`src/rtl/trig_mon_pkg.sv`:
```
// Shared types and defaults for the trigger event monitor.
// State encodings are fixed because software reads them through the state port.
package trig_mon_pkg;

    localparam int TRIG_MON_CNT_W = 8;

    typedef enum logic [1:0] {
        ST_IDLE  = 2'd0,
        ST_ARMED = 2'd1,
        ST_FIRED = 2'd2,
        ST_HOLD  = 2'd3
    } trig_state_e;

endpackage

```
`src/rtl/trig_edge_det.sv`:
```
// Two-flop sampler on the upstream event net plus rising-edge detect.
// A high level present at reset release produces exactly one rise pulse.
module trig_edge_det
    import trig_mon_pkg::*;
(
    input  logic i_clk,
    input  logic i_rst_n,
    input  logic i_evt,
    output logic o_rise
);

    logic r_evt_q;
    logic r_evt_q2;

    // NOTE: clocked state always uses <= so every flop samples pre-edge values.
    always_ff @(posedge i_clk or negedge i_rst_n) begin
        if (!i_rst_n) begin
            r_evt_q  <= 1'b0;
            r_evt_q2 <= 1'b0;
        end else begin
            r_evt_q  <= i_evt;
            r_evt_q2 <= r_evt_q;
        end
    end

    assign o_rise = r_evt_q & ~r_evt_q2;

endmodule

```
`src/rtl/trig_event_monitor.sv`:
```
// Counts event rises while armed and raises a held interrupt at the threshold.
// Optional idle-decay of the count is enabled with `define TRIG_MON_DECAY_EN.
module trig_event_monitor
    import trig_mon_pkg::*;
#(
    parameter int CNT_W  = TRIG_MON_CNT_W,
    parameter int WINDOW = 1000
) (
    input  logic             I1470,
    input  logic             I1477,
    input  logic             evt_in,
    input  logic             arm,
    input  logic             clr,
    input  logic [CNT_W-1:0] threshold,
    input  logic             irq_ack,
    output logic             irq_valid,
    output logic             fired,
    output logic [CNT_W-1:0] evt_count,
    output logic [1:0]       state
);

    localparam logic [1:0] S_IDLE  = ST_IDLE;
    localparam logic [1:0] S_ARMED = ST_ARMED;
    localparam logic [1:0] S_FIRED = ST_FIRED;
    localparam logic [1:0] S_HOLD  = ST_HOLD;

    logic [1:0]       r_state, w_state_nxt;
    logic [CNT_W-1:0] r_count, w_count_nxt, w_count_inc, w_thr_eff;
    logic             r_fired, w_fired_nxt;
    logic             r_irq_valid, w_irq_valid_nxt;
    logic             w_rise;

    trig_edge_det u_edge_det (
        .i_clk   (I1470),
        .i_rst_n (I1477),
        .i_evt   (evt_in),
        .o_rise  (w_rise)
    );

`ifdef TRIG_MON_DECAY_EN
    localparam int TMR_W = $clog2(WINDOW + 1);
    logic [TMR_W-1:0] r_timer, w_timer_nxt, w_timer_inc;
    assign w_timer_inc = r_timer + 1'b1;
`else
    logic w_unused_window;
    assign w_unused_window = (WINDOW != 0);
`endif

    // Zero threshold behaves as one; the count saturates instead of wrapping.
    assign w_thr_eff   = (threshold == '0) ? CNT_W'(1) : threshold;
    assign w_count_inc = (r_count == {CNT_W{1'b1}}) ? r_count : r_count + 1'b1;

    // NOTE: every output of this block gets a default first so no latch is inferred.
    always_comb begin
        w_state_nxt     = r_state;
        w_count_nxt     = r_count;
        w_fired_nxt     = r_fired;
        w_irq_valid_nxt = r_irq_valid;
`ifdef TRIG_MON_DECAY_EN
        w_timer_nxt     = '0;
`endif
        if (clr) begin
            w_state_nxt     = S_IDLE;
            w_count_nxt     = '0;
            w_fired_nxt     = 1'b0;
            w_irq_valid_nxt = 1'b0;
        end else begin
            case (r_state)
                S_IDLE: begin
                    if (arm) begin
                        w_state_nxt = S_ARMED;
                        w_count_nxt = '0;
                    end
                end
                S_ARMED: begin
                    if (w_rise) begin
                        w_count_nxt = w_count_inc;
                        if (w_count_inc >= w_thr_eff) begin
                            w_state_nxt     = S_FIRED;
                            w_fired_nxt     = 1'b1;
                            w_irq_valid_nxt = 1'b1;
                        end
                    end else begin
`ifdef TRIG_MON_DECAY_EN
                        if (w_timer_inc == TMR_W'(WINDOW)) begin
                            w_count_nxt = '0;
                        end else begin
                            w_timer_nxt = w_timer_inc;
                        end
`endif
                    end
                end
                S_FIRED: begin
                    if (irq_ack) begin
                        w_state_nxt     = S_HOLD;
                        w_irq_valid_nxt = 1'b0;
                    end
                end
                default: begin
                end
            endcase
        end
    end

    always_ff @(posedge I1470 or negedge I1477) begin
        if (!I1477) begin
            r_state     <= S_IDLE;
            r_count     <= '0;
            r_fired     <= 1'b0;
            r_irq_valid <= 1'b0;
`ifdef TRIG_MON_DECAY_EN
            r_timer     <= '0;
`endif
        end else begin
            r_state     <= w_state_nxt;
            r_count     <= w_count_nxt;
            r_fired     <= w_fired_nxt;
            r_irq_valid <= w_irq_valid_nxt;
`ifdef TRIG_MON_DECAY_EN
            r_timer     <= w_timer_nxt;
`endif
        end
    end

    assign irq_valid = r_irq_valid;
    assign fired     = r_fired;
    assign evt_count = r_count;
    assign state     = r_state;

endmodule

```
`config.mk`:
```
export PLATFORM = asap7
export DESIGN_NAME = trig_event_monitor
export DESIGN_NICKNAME = d
export VERILOG_FILES = /design/src/rtl/trig_mon_pkg.sv /design/src/rtl/trig_edge_det.sv /design/src/rtl/trig_event_monitor.sv
export SDC_FILE = /design/constraint.sdc
export NUM_CORES = 1
export LEC_CHECK = 0
export BUFFER_PORTS_ARGS = -buffer_cell BUFx3_ASAP7_75t_R
export CORE_MARGIN = 0.75
export CORE_UTILIZATION = 37
export CORNER = WC
export DETAILED_ROUTE_END_ITERATION = 8
export SLEW_MARGIN = 20
export SYNTH_ARGS = -nofsm -noshare
export SYNTH_HDL_FRONTEND = slang
export SYNTH_SLANG_ARGS = --single-unit
```
`constraint.sdc`:
```
# times in ps, capacitances in fF
create_clock -name I1470 -period 800 [get_ports I1470]
set_clock_uncertainty 10 [all_clocks]
set_input_delay 160 -clock I1470 [delete_from_list [all_inputs] [get_ports I1470]]
set_output_delay 160 -clock I1470 [all_outputs]
set_load 1 [all_outputs]
```
==> metrics, run 1 <==
Hold Crit Depth 1; share of layout cells above drive strength 1 32.9%; Hold Startpoint u_edge_det.r_evt_q; mapped cell area 15.4 sq um; required time of the critical path 822 ps; busiest metal layer after global routing M2; placed cell areas 18.6 sq um; M4 Use GR 1.17%; Yosys top cell area share 34.4%; Post CTS Setup Buffer Count 0; Syn Inst Count 115; port bufs 25; Post-route DRC 0; Die ar. 63.3 sq um; GRT Resource Usage Total 5.93%; ANT nets after route 0; Root Buffer BUFx2; CTS Buf Count 3; critical path launch point type flop; Synth area leaders DFFASRHQNx1 (34%), OAI21x1 (6.8%), OAI22x1 (5.7%); hpwl dp 225 um; VDD IR-drop max 763 uV; Slew HR 55.2%; Yosys cell types 30; post-route cell area 19.0 sq um; Ant. Diodes 0; top cells by count, synth INVx1 (18), DFFASRHQNx1 (14), OAI21x1 (9); sequential element share of the synthesized area 34.4%; M2 Use GR 13.4%; pwr dens 2230 nW/um^2; synth warn 1; count leader, synth INVx1; post-route insts no fill 195; global-route wire length before repair 467 um; # rows 23; # clock sinks 14; Routed WL per cell 1.40 um; Fin Setup TNS 0 ps; via count 1102; Max-cap violations 0; Worst path slowest cell DFFASRHQNx1; Hold Vio Cnt, Final 0; DR vias/cell 5.65; clock-pin slew on the worst setup and hold paths 39 ps; Crit. End Element flop; Die Wd 7.96 um; Top delay family on crit path simple AND/OR/NAND/NOR gates; Top FF cell, synth DFFASRHQNx1; Area growth syn-to-layout 23.3%; # placed instances 191; largest net degree at the start of global routing 15; fillers 222; RSZ-0062 raised after global routing false; clock buffer depth 2; CTS tree built; Hold Crit Class flop to flop; Leakage 215 nW; Resize count post-CTS 0; Reg2Reg Launch Point evt_count[0]; H-tree Lvls 1; Slew Limit Fails 0; # IOs 26; RR Endpoint state[0]; hold_ws 60.3 ps; Yosys reg bits 14; critical path peak fanout 8; Tightest Pin Transition 143 ps; ratio of final minimum period to clock period 72.7%; worst reg2reg path depth 8; WS Path Type flop to flop; GRT overflow 0; worst-path cell chain OR3x1, OR3x2, AND2x4, XOR2x1, AO31x2, AO221x1, OA211x2, OAI21x1; 1st-pass router iterations 2; WP buf/inv 0; M3 usage 11.6%; Worst R2R Setup Slack 218 ps; Die H 7.96 um; Yosys top cell by area DFFASRHQNx1; CP peak stage delay 136 ps; FFs w/ async S/R, synth 100%; vias in the first global route 1089; Worst-Skew Late Latency 63 ps; Initial Util 38.7%; Core ar. 39.9 sq um; Mean Syn Cell Area 0.134 sq um; Fmax 1720 MHz; final WL 273 um; DR iter-0 viols 41; RePlAce Congestion 0.497; nets 164; post-layout util 47.7%; crit path DAT 604 ps; fin crit period 582 ps; status finished, final reports clean; setup violators final 0; # hold bufs at CTS 0; Hold Path End u_edge_det.r_evt_q2
-- cells in the final DEF (no fill, tap or decap) --
cell type / count
AOI21x1: 4
AO22x2: 1
OR4x1: 3
TIEHIx1: 14
OR4x2: 1
OAI21x1: 9
NAND2x1: 5
BUFx3: 25
BUFx8: 1
INVx1: 18
AOI211x1: 2
AO31x2: 1
AND2x2: 1
XOR2x1: 1
OA21x2: 7
BUFx2: 3
OR3x1: 4
OA31x2: 1
AND3x1: 4
AO21x1: 7
DFFASRHQNx1: 14
OR3x2: 1
XNOR2x2: 3
NOR2x1: 7
OAI22x1: 6
OR2x2: 2
AND2x4: 1
AO221x1: 2
OA211x2: 1
-- how the worst max path moves through the flow --
stage	startpoint	endpoint	slack (ps)	depth (start not counted)
final	evt_count[0]	state[0]	218	8
after global routing	evt_count[0]	state[0]	201	8
after CTS	evt_count[0]	state[0]	218	8
after detailed placement	evt_count[0]	state[0]	223	8
after global placement	threshold[6]	state[0]	228	9
after floorplan	evt_count[0]	state[0]	259	10
-- flip-flops by register name, indices dropped and copies added, names as in the netlist --
signal,flops
fired,1
state,2
u_edge_det.r_evt_q,1
evt_count,8
irq_valid,1
u_edge_det.r_evt_q2,1
-- worst register-to-register path, stage delays in order (launching register included) --
cell and delay (ps):
DFFASRHQNx1 136, OR3x1 88, OR3x2 79, AND2x4 43
XOR2x1 40, AO31x2 30, AO221x1 50, OA211x2 55
OAI21x1 20
-- stage by stage --
| stage | setup WS [ps] | total power (W) |
|---|---|---|
| detailed placement | 223 | 0.0000312 |
| floorplan | 259 | 0.0000278 |
| finish | 218 | 0.0000424 |
| CTS | 218 | 0.0000426 |
| global placement | 228 | 0.0000311 |
| global route | 201 | 0.0000443 |
-- power by group --
part | internal [W] | switching, W | leakage (nW)
Clock | 0.00000628 | 0.00000529 | 6.13
Combinational | 0.00000768 | 0.00000800 | 181
Sequential | 0.0000124 | 0.00000249 | 27.3
Total | 0.0000264 | 0.0000158 | 215
-- per-layer routing --
metal	part of all wire (%)	vias up	wire, um
M7	0	-	0
M4	8.1	6	22
M3	46	54	126
M2	42	598	115
M6	0	0	0
M5	3.3	0	9
M1	-	444	-
-- layout make-up --
| type | count | area, sq um | area share (%) |
|---|---|---|---|
| clock buffer | 4 | 0.394 | 2.07 |
| inverter | 18 | 0.787 | 4.13 |
| multi-input combinational | 74 | 8.41 | 44.2 |
| sequential | 14 | 5.31 | 27.9 |
| tap | 46 | 1.34 | 7.04 |
| tie | 14 | 0.612 | 3.22 |
| timing repair buffer | 25 | 2.19 | 11.5 |
-- cell families (layout without fill, tap and decap cells) --
family | Yosys count | in the layout | synth area share [%]
DFF | 14 | 14 | 34.4
AOI/OAI and AO/OA | 41 | 41 | 32.9
buffers and inverters | 26 | 47 | 10.9
xor gates and xnor gates | 4 | 4 | 4.25
and+or+nand+nor | 29 | 29 | 17.4
other | 1 | 14 | 0.283
Power figures use the tool's default switching activity.
==> run 2, diff against run 1 <==
Clock period 800 ps to 520 ps, I/O delays scaled along.
==> run 2 against run 1 <==
Effect of this change: the flow now finishes with violations (setup timing); power increased by 43%; sequential cell count stayed put; setup slack lost 230 ps; maximum frequency up 10%; register-to-register slack lost 230 ps; first-iteration DRC count is 61% lower; critical path depth did not move; clock-buffer cell count is 1 lower; combinational power grew 61%; sequential power increased by 53%; worst hold slack got worse by 35 ps; cell count up 8.7%; critical path type unchanged; critical endpoint unchanged.
==> metrics, run 2 (synthesis gave the netlist of run 1 again) <==
1st-pass router iterations 2; # clock sinks 14; routed length on M4 21 um; H-tree Lvls 1; Reg area 5.31 sq um; end of the critical path state[0]; Area growth syn-to-layout 30.9%; Hold Crit Depth 1; commonest non-fill, non-tap cell in the layout BUFx3; wl on M2 120 um; post-route insts no fill 212; clock-pin slew on the worst setup and hold paths 39 ps; Slew HR 71.3%; fillers 239; WS Path Type flop to flop; WP depth 8; pwr dens 2990 nW/um^2; most frequent cells in the layout BUFx3 (26), BUFx2 (20), INVx1 (18); Post-Place Worst Slack -5.56 ps; Reg2Reg Launch Point evt_count[0]; worst-path cell chain OR3x2, OR3x2, AND2x4, XOR2x1, AO31x2, AO221x1, OA211x2, OAI21x1; crit path DAT 546 ps; Routed WL per cell 1.39 um; share of layout cells above drive strength 1 40.4%; CTS Buf Count 3; failing checks setup timing; Hold Vio Cnt, Final 0; Tightest Pin Transition 91.8 ps; Die H 7.96 um; fin crit period 528 ps; placed cell areas 19.9 sq um; Worst path slowest cell DFFASRHQNx1; post-layout util 50.6%; VDD IR-drop max 809 uV; cell mode on critical path OR3x2; Die Wd 7.96 um; DR iter-0 viols 16; Root Buffer BUFx2; hold_ws 25.3 ps; required time of the critical path 538 ps; DR vias/cell 5.62; vias in the first global route 1167; # rows 23; Post-route DRC 0; via count 1192; hpwl dp 241 um; M3 WL 141 um; RR Endpoint state[0]; worst setup margin -8.46 ps; ANT nets after route 0; Top delay family on crit path simple AND/OR/NAND/NOR gates; GRT overflow 0; worst reg2reg path depth 8; Slew Limit Fails 0; Max-cap violations 0; Leakage 238 nW; ratio of final minimum period to clock period 102%; CP peak stage delay 117 ps; RSZ-0062 raised after global routing true; Worst-Skew Late Latency 61 ps; Die ar. 63.3 sq um; nets 182; Crit. End Element flop; worst setup path start evt_count[0]; Fmax 1890 MHz; critical path launch point type flop; # IOs 26; clock buffer depth 2; Ant. Diodes 0; # placed instances 208; Worst R2R Setup Slack -8 ps; critical path peak fanout 7; CTS tree built; GRT Resource Usage Total 6.43%; largest net degree at the start of global routing 15; # hold bufs at CTS 0; Initial Util 38.7%; post-route cell area 20.2 sq um; global-route wire length before repair 494 um; max reg flops 8; footprint of the multi-input gates 8.43 sq um; final WL 295 um; port bufs 25; WP buf/inv 0; status finished with violations; Hold Crit Class input port to flop; Core ar. 39.9 sq um; RePlAce Congestion 0.496; setup violators final 2
==> run 2: routing by layer <==
| layer | part of all wire, % | vias up | track usage, % |
|---|---|---|---|
| M1 | - | 479 | - |
| M2 | 41 | 651 | 13.6 |
| M3 | 48 | 53 | 13.1 |
| M4 | 7.1 | 9 | 2.07 |
| M5 | 3.7 | 0 | 2.54 |
| M6 | 0 | 0 | 0 |
| M7 | 0 | - | 0 |
==> run 2: worst reg2reg max path: stages (launching register included) <==
cell and delay, ps:
DFFASRHQNx1 117, OR3x2 79, OR3x2 66, AND2x4 36, XOR2x1 39, AO31x2 29
AO221x1 46, OA211x2 54, OAI21x1 19
==> run 2: repair_timing <==
action / 4_1_cts / 5_1_grt
cloned: 0 / 0
setup endpoints to repair: 4 / 4
setup buffers: 1 / 0
resized for setup: 1 / 0
pin swaps: 2 / 5
==> run 2: where the power goes <==
part / internal (W) / total (W) / switching [W]
logic: 0.0000126 / 0.0000256 / 0.0000128
registers: 0.0000191 / 0.0000228 / 0.00000359
clock network: 0.00000465 / 0.0000121 / 0.00000748
total: 0.0000364 / 0.0000604 / 0.0000238
==> run 2: worst min-delay path by stage <==
| stage | start | end | slack [ps] |
|---|---|---|---|
| global route | evt_in | u_edge_det.r_evt_q | 20 |
| finish | evt_in | u_edge_det.r_evt_q | 25 |
| global placement | u_edge_det.r_evt_q | u_edge_det.r_evt_q2 | 63 |
| CTS | evt_in | u_edge_det.r_evt_q | 24 |
| detailed placement | u_edge_det.r_evt_q | u_edge_det.r_evt_q2 | 63 |
| floorplan | u_edge_det.r_evt_q | u_edge_det.r_evt_q2 | 60 |
==> run 2: per-stage QoR <==
stage / power, W / TNS, ps
2_1_floorplan: 0.0000427 / -37.7
3_3_place_gp: 0.0000486 / -4.70
3_5_place_dp: 0.0000489 / -10.4
4_1_cts: 0.0000610 / -12.5
5_1_grt: 0.0000635 / -69.5
6_report: 0.0000604 / -9.52
==> run 2: final cells by class <==
| type | count | area share [%] |
|---|---|---|
| multi-input combinational | 74 | 41.7 |
| sequential | 14 | 26.3 |
| timing repair buffer | 43 | 17.4 |
| tap | 46 | 6.64 |
| inverter | 18 | 3.90 |
| tie | 14 | 3.03 |
| clock buffer | 3 | 1.08 |
==> run 3, diff against run 2 <==
Settings changed: ABC_AREA set to 1, CORE_UTILIZATION 37 to 41, SLEW_MARGIN 20 to not set.
==> run 3 against run 2 <==
Effect of this change: the run now ends clean; sequential power barely moved; non-clock buffer count decreased by 6; clock-buffer cell count grew 1; clock power grew 51%; critical path type unchanged.
==> metrics, run 3 <==
largest net degree at the start of global routing 15; 1st-pass router iterations 2; placed cell areas 24.9 sq um; cell mode on critical path NAND2x2; via count 1540; Worst-Skew Late Latency 65 ps; Root Buffer BUFx2; synth warn 1; Top FF cell, synth DFFASRHQNx1; Area growth syn-to-layout 28.0%; routed length on M4 27 um; Tightest Pin Transition 90.9 ps; clock-pin slew on the worst setup and hold paths 44 ps; DR vias/cell 5.60; critical path peak fanout 4; clock share of power 23.6%; crit path DAT 535 ps; Leakage 291 nW; critical path launch point type flop; top cells by count, synth INVx1 (37), NOR2x1 (24), OAI21x1 (19); Mean Syn Cell Area 0.118 sq um; count leader, synth INVx1; wl on M2 162 um; # clock sinks 14; Ant. Diodes 0; post-route cell area 26.0 sq um; fin crit period 507 ps; global-route wire length before repair 642 um; Reg2Reg Launch Point evt_count[2]; RePlAce Congestion 0.565; CP peak stage delay 120 ps; CTS tree built; worst-path cell chain NOR2x2, NAND2x2, BUFx2, NOR3x1, OAI21x1, NAND2x2, NAND2x2, OAI21x1, AOI21x1, NOR2x1, NAND2x1, NAND2x2; Yosys cell types 24; worst setup path start evt_count[2]; most frequent cells in the layout INVx1 (37), BUFx3 (27), NOR2x1 (24); Int Power 0.0000445 W; vias in the first global route 1524; Sw Pwr 0.0000328 W; WS Path Type flop to flop; M3 WL 190 um; Worst R2R Setup Slack 13 ps; RSZ-0062 raised after global routing true; RR Endpoint irq_valid; Slew HR 71.6%; ratio of final minimum period to clock period 97.5%; Worst path slowest cell DFFASRHQNx1; sequential element share of the synthesized area 26.1%; commonest non-fill, non-tap cell in the layout INVx1; # rows 25; DR iter-0 viols 9; Max-cap violations 0; mapped cell area 20.3 sq um; GRT Resource Usage Total 7.35%; FFs w/ async S/R, synth 100%; fillers 279; VDD IR-drop max 901 uV; pwr dens 2980 nW/um^2; Die Wd 8.54 um; worst setup margin 12.8 ps; Routed WL per cell 1.44 um; Synth area leaders DFFASRHQNx1 (26%), OAI21x1 (11%), NOR2x1 (10%); share of layout cells above drive strength 1 32.0%; hold_ws 21.7 ps; Syn Inst Count 172; final WL 396 um; CTS Buf Count 3; setup violators final 0; Yosys top cell by area DFFASRHQNx1; status finished, final reports clean; Initial Util 42.9%; required time of the critical path 547 ps; Yosys reg bits 14; Hold Crit Class input port to async pin; total power draw 0.0000776 W; nets 240; Crit. End Element flop; share of power burned in registers 29.4%; GRT overflow 0; clock buffer depth 2; H-tree Lvls 1; Core ar. 47.4 sq um; Post-Place Worst Slack 14.9 ps; hpwl dp 334 um; Switching Fraction 42.3%; max reg flops 8; Logic pwr share 46.9%; Fmax 1970 MHz; # IOs 26; worst reg2reg path depth 12; Die H 8.54 um; Yosys top cell area share 26.1%; DR top layer M5; Hold Vio Cnt, Final 0; Die ar. 72.9 sq um; Slew Limit Fails 0; Post-route DRC 0; port bufs 25; ANT nets after route 0
## run 3: critical path: cells and delay by family, from the launching register on
kind	cells	cell delay (ps)
compound gates	3	84
buf+inv	1	39
flops	1	120
simple gates	8	225
## run 3: power groups by stage
stage	Sequential, W	Combinational, W	Clock, W
detailed placement	0.0000232	0.0000362	0
finish	0.0000228	0.0000364	0.0000183
global route	0.0000231	0.0000386	0.0000195
floorplan	0.0000231	0.0000264	0
CTS	0.0000228	0.0000362	0.0000185
global placement	0.0000232	0.0000357	0
## run 3: cell type report
type	count	area, sq um	area share, %
inverters	42	1.91	7.35
clock buffers	4	0.394	1.51
tie cells	14	0.612	2.36
multi-input cells	114	13.2	50.6
flip-flops and latches	14	5.31	20.4
repair buffers	37	3.16	12.2
well taps	50	1.46	5.61
## run 3: how the worst max path moves through the flow
stage,end,slack [ps],depth (start not counted)
global route,state[1],-4,13
finish,irq_valid,13,12
detailed placement,state[1],15,12
CTS,state[1],11,12
global placement,irq_valid,22,12
floorplan,state[1],14,12
## run 3: timing repair
| action | 4_1_cts | 5_1_grt |
|---|---|---|
| resized for setup | 0 | 4 |
| endpoints found under the hold margin | 0 | 0 |
| setup buffers | 0 | 6 |
| setup endpoints to repair | 0 | 4 |
| hold buffers | 0 | 0 |
## run 3: logic make-up (layout without fill, tap and decap cells)
family                 count (synthesis)  in the layout  share of synthesized area (%)
buffers and inverters                 43             83                           9.83
XOR/XNOR                               6              6                           4.81
other                                  1             14                          0.215
AND/OR/NAND/NOR                       64             64                           34.0
flip-flops                            14             14                           26.1
AO/OA/AOI/OAI                         44             44                           25.1
## run 3: per-stage QoR
step | utilization (%) | TNS, ps | cells
floorplan | - | 0 | 185
global placement | 52.5 | 0 | 265
detailed placement | 52.5 | 0 | 265
CTS | 53.3 | 0 | 269
global route | 54.9 | -7.00 | 275
finish | 54.9 | 0 | 275
## run 3: routing by layer
metal / up-vias / GRT usage [%]
M1: 625 / -
M2: 833 / 16.3
M3: 62 / 14.7
M4: 20 / 1.78
M5: 0 / 2.86
M6: 0 / 0
M7: - / 0
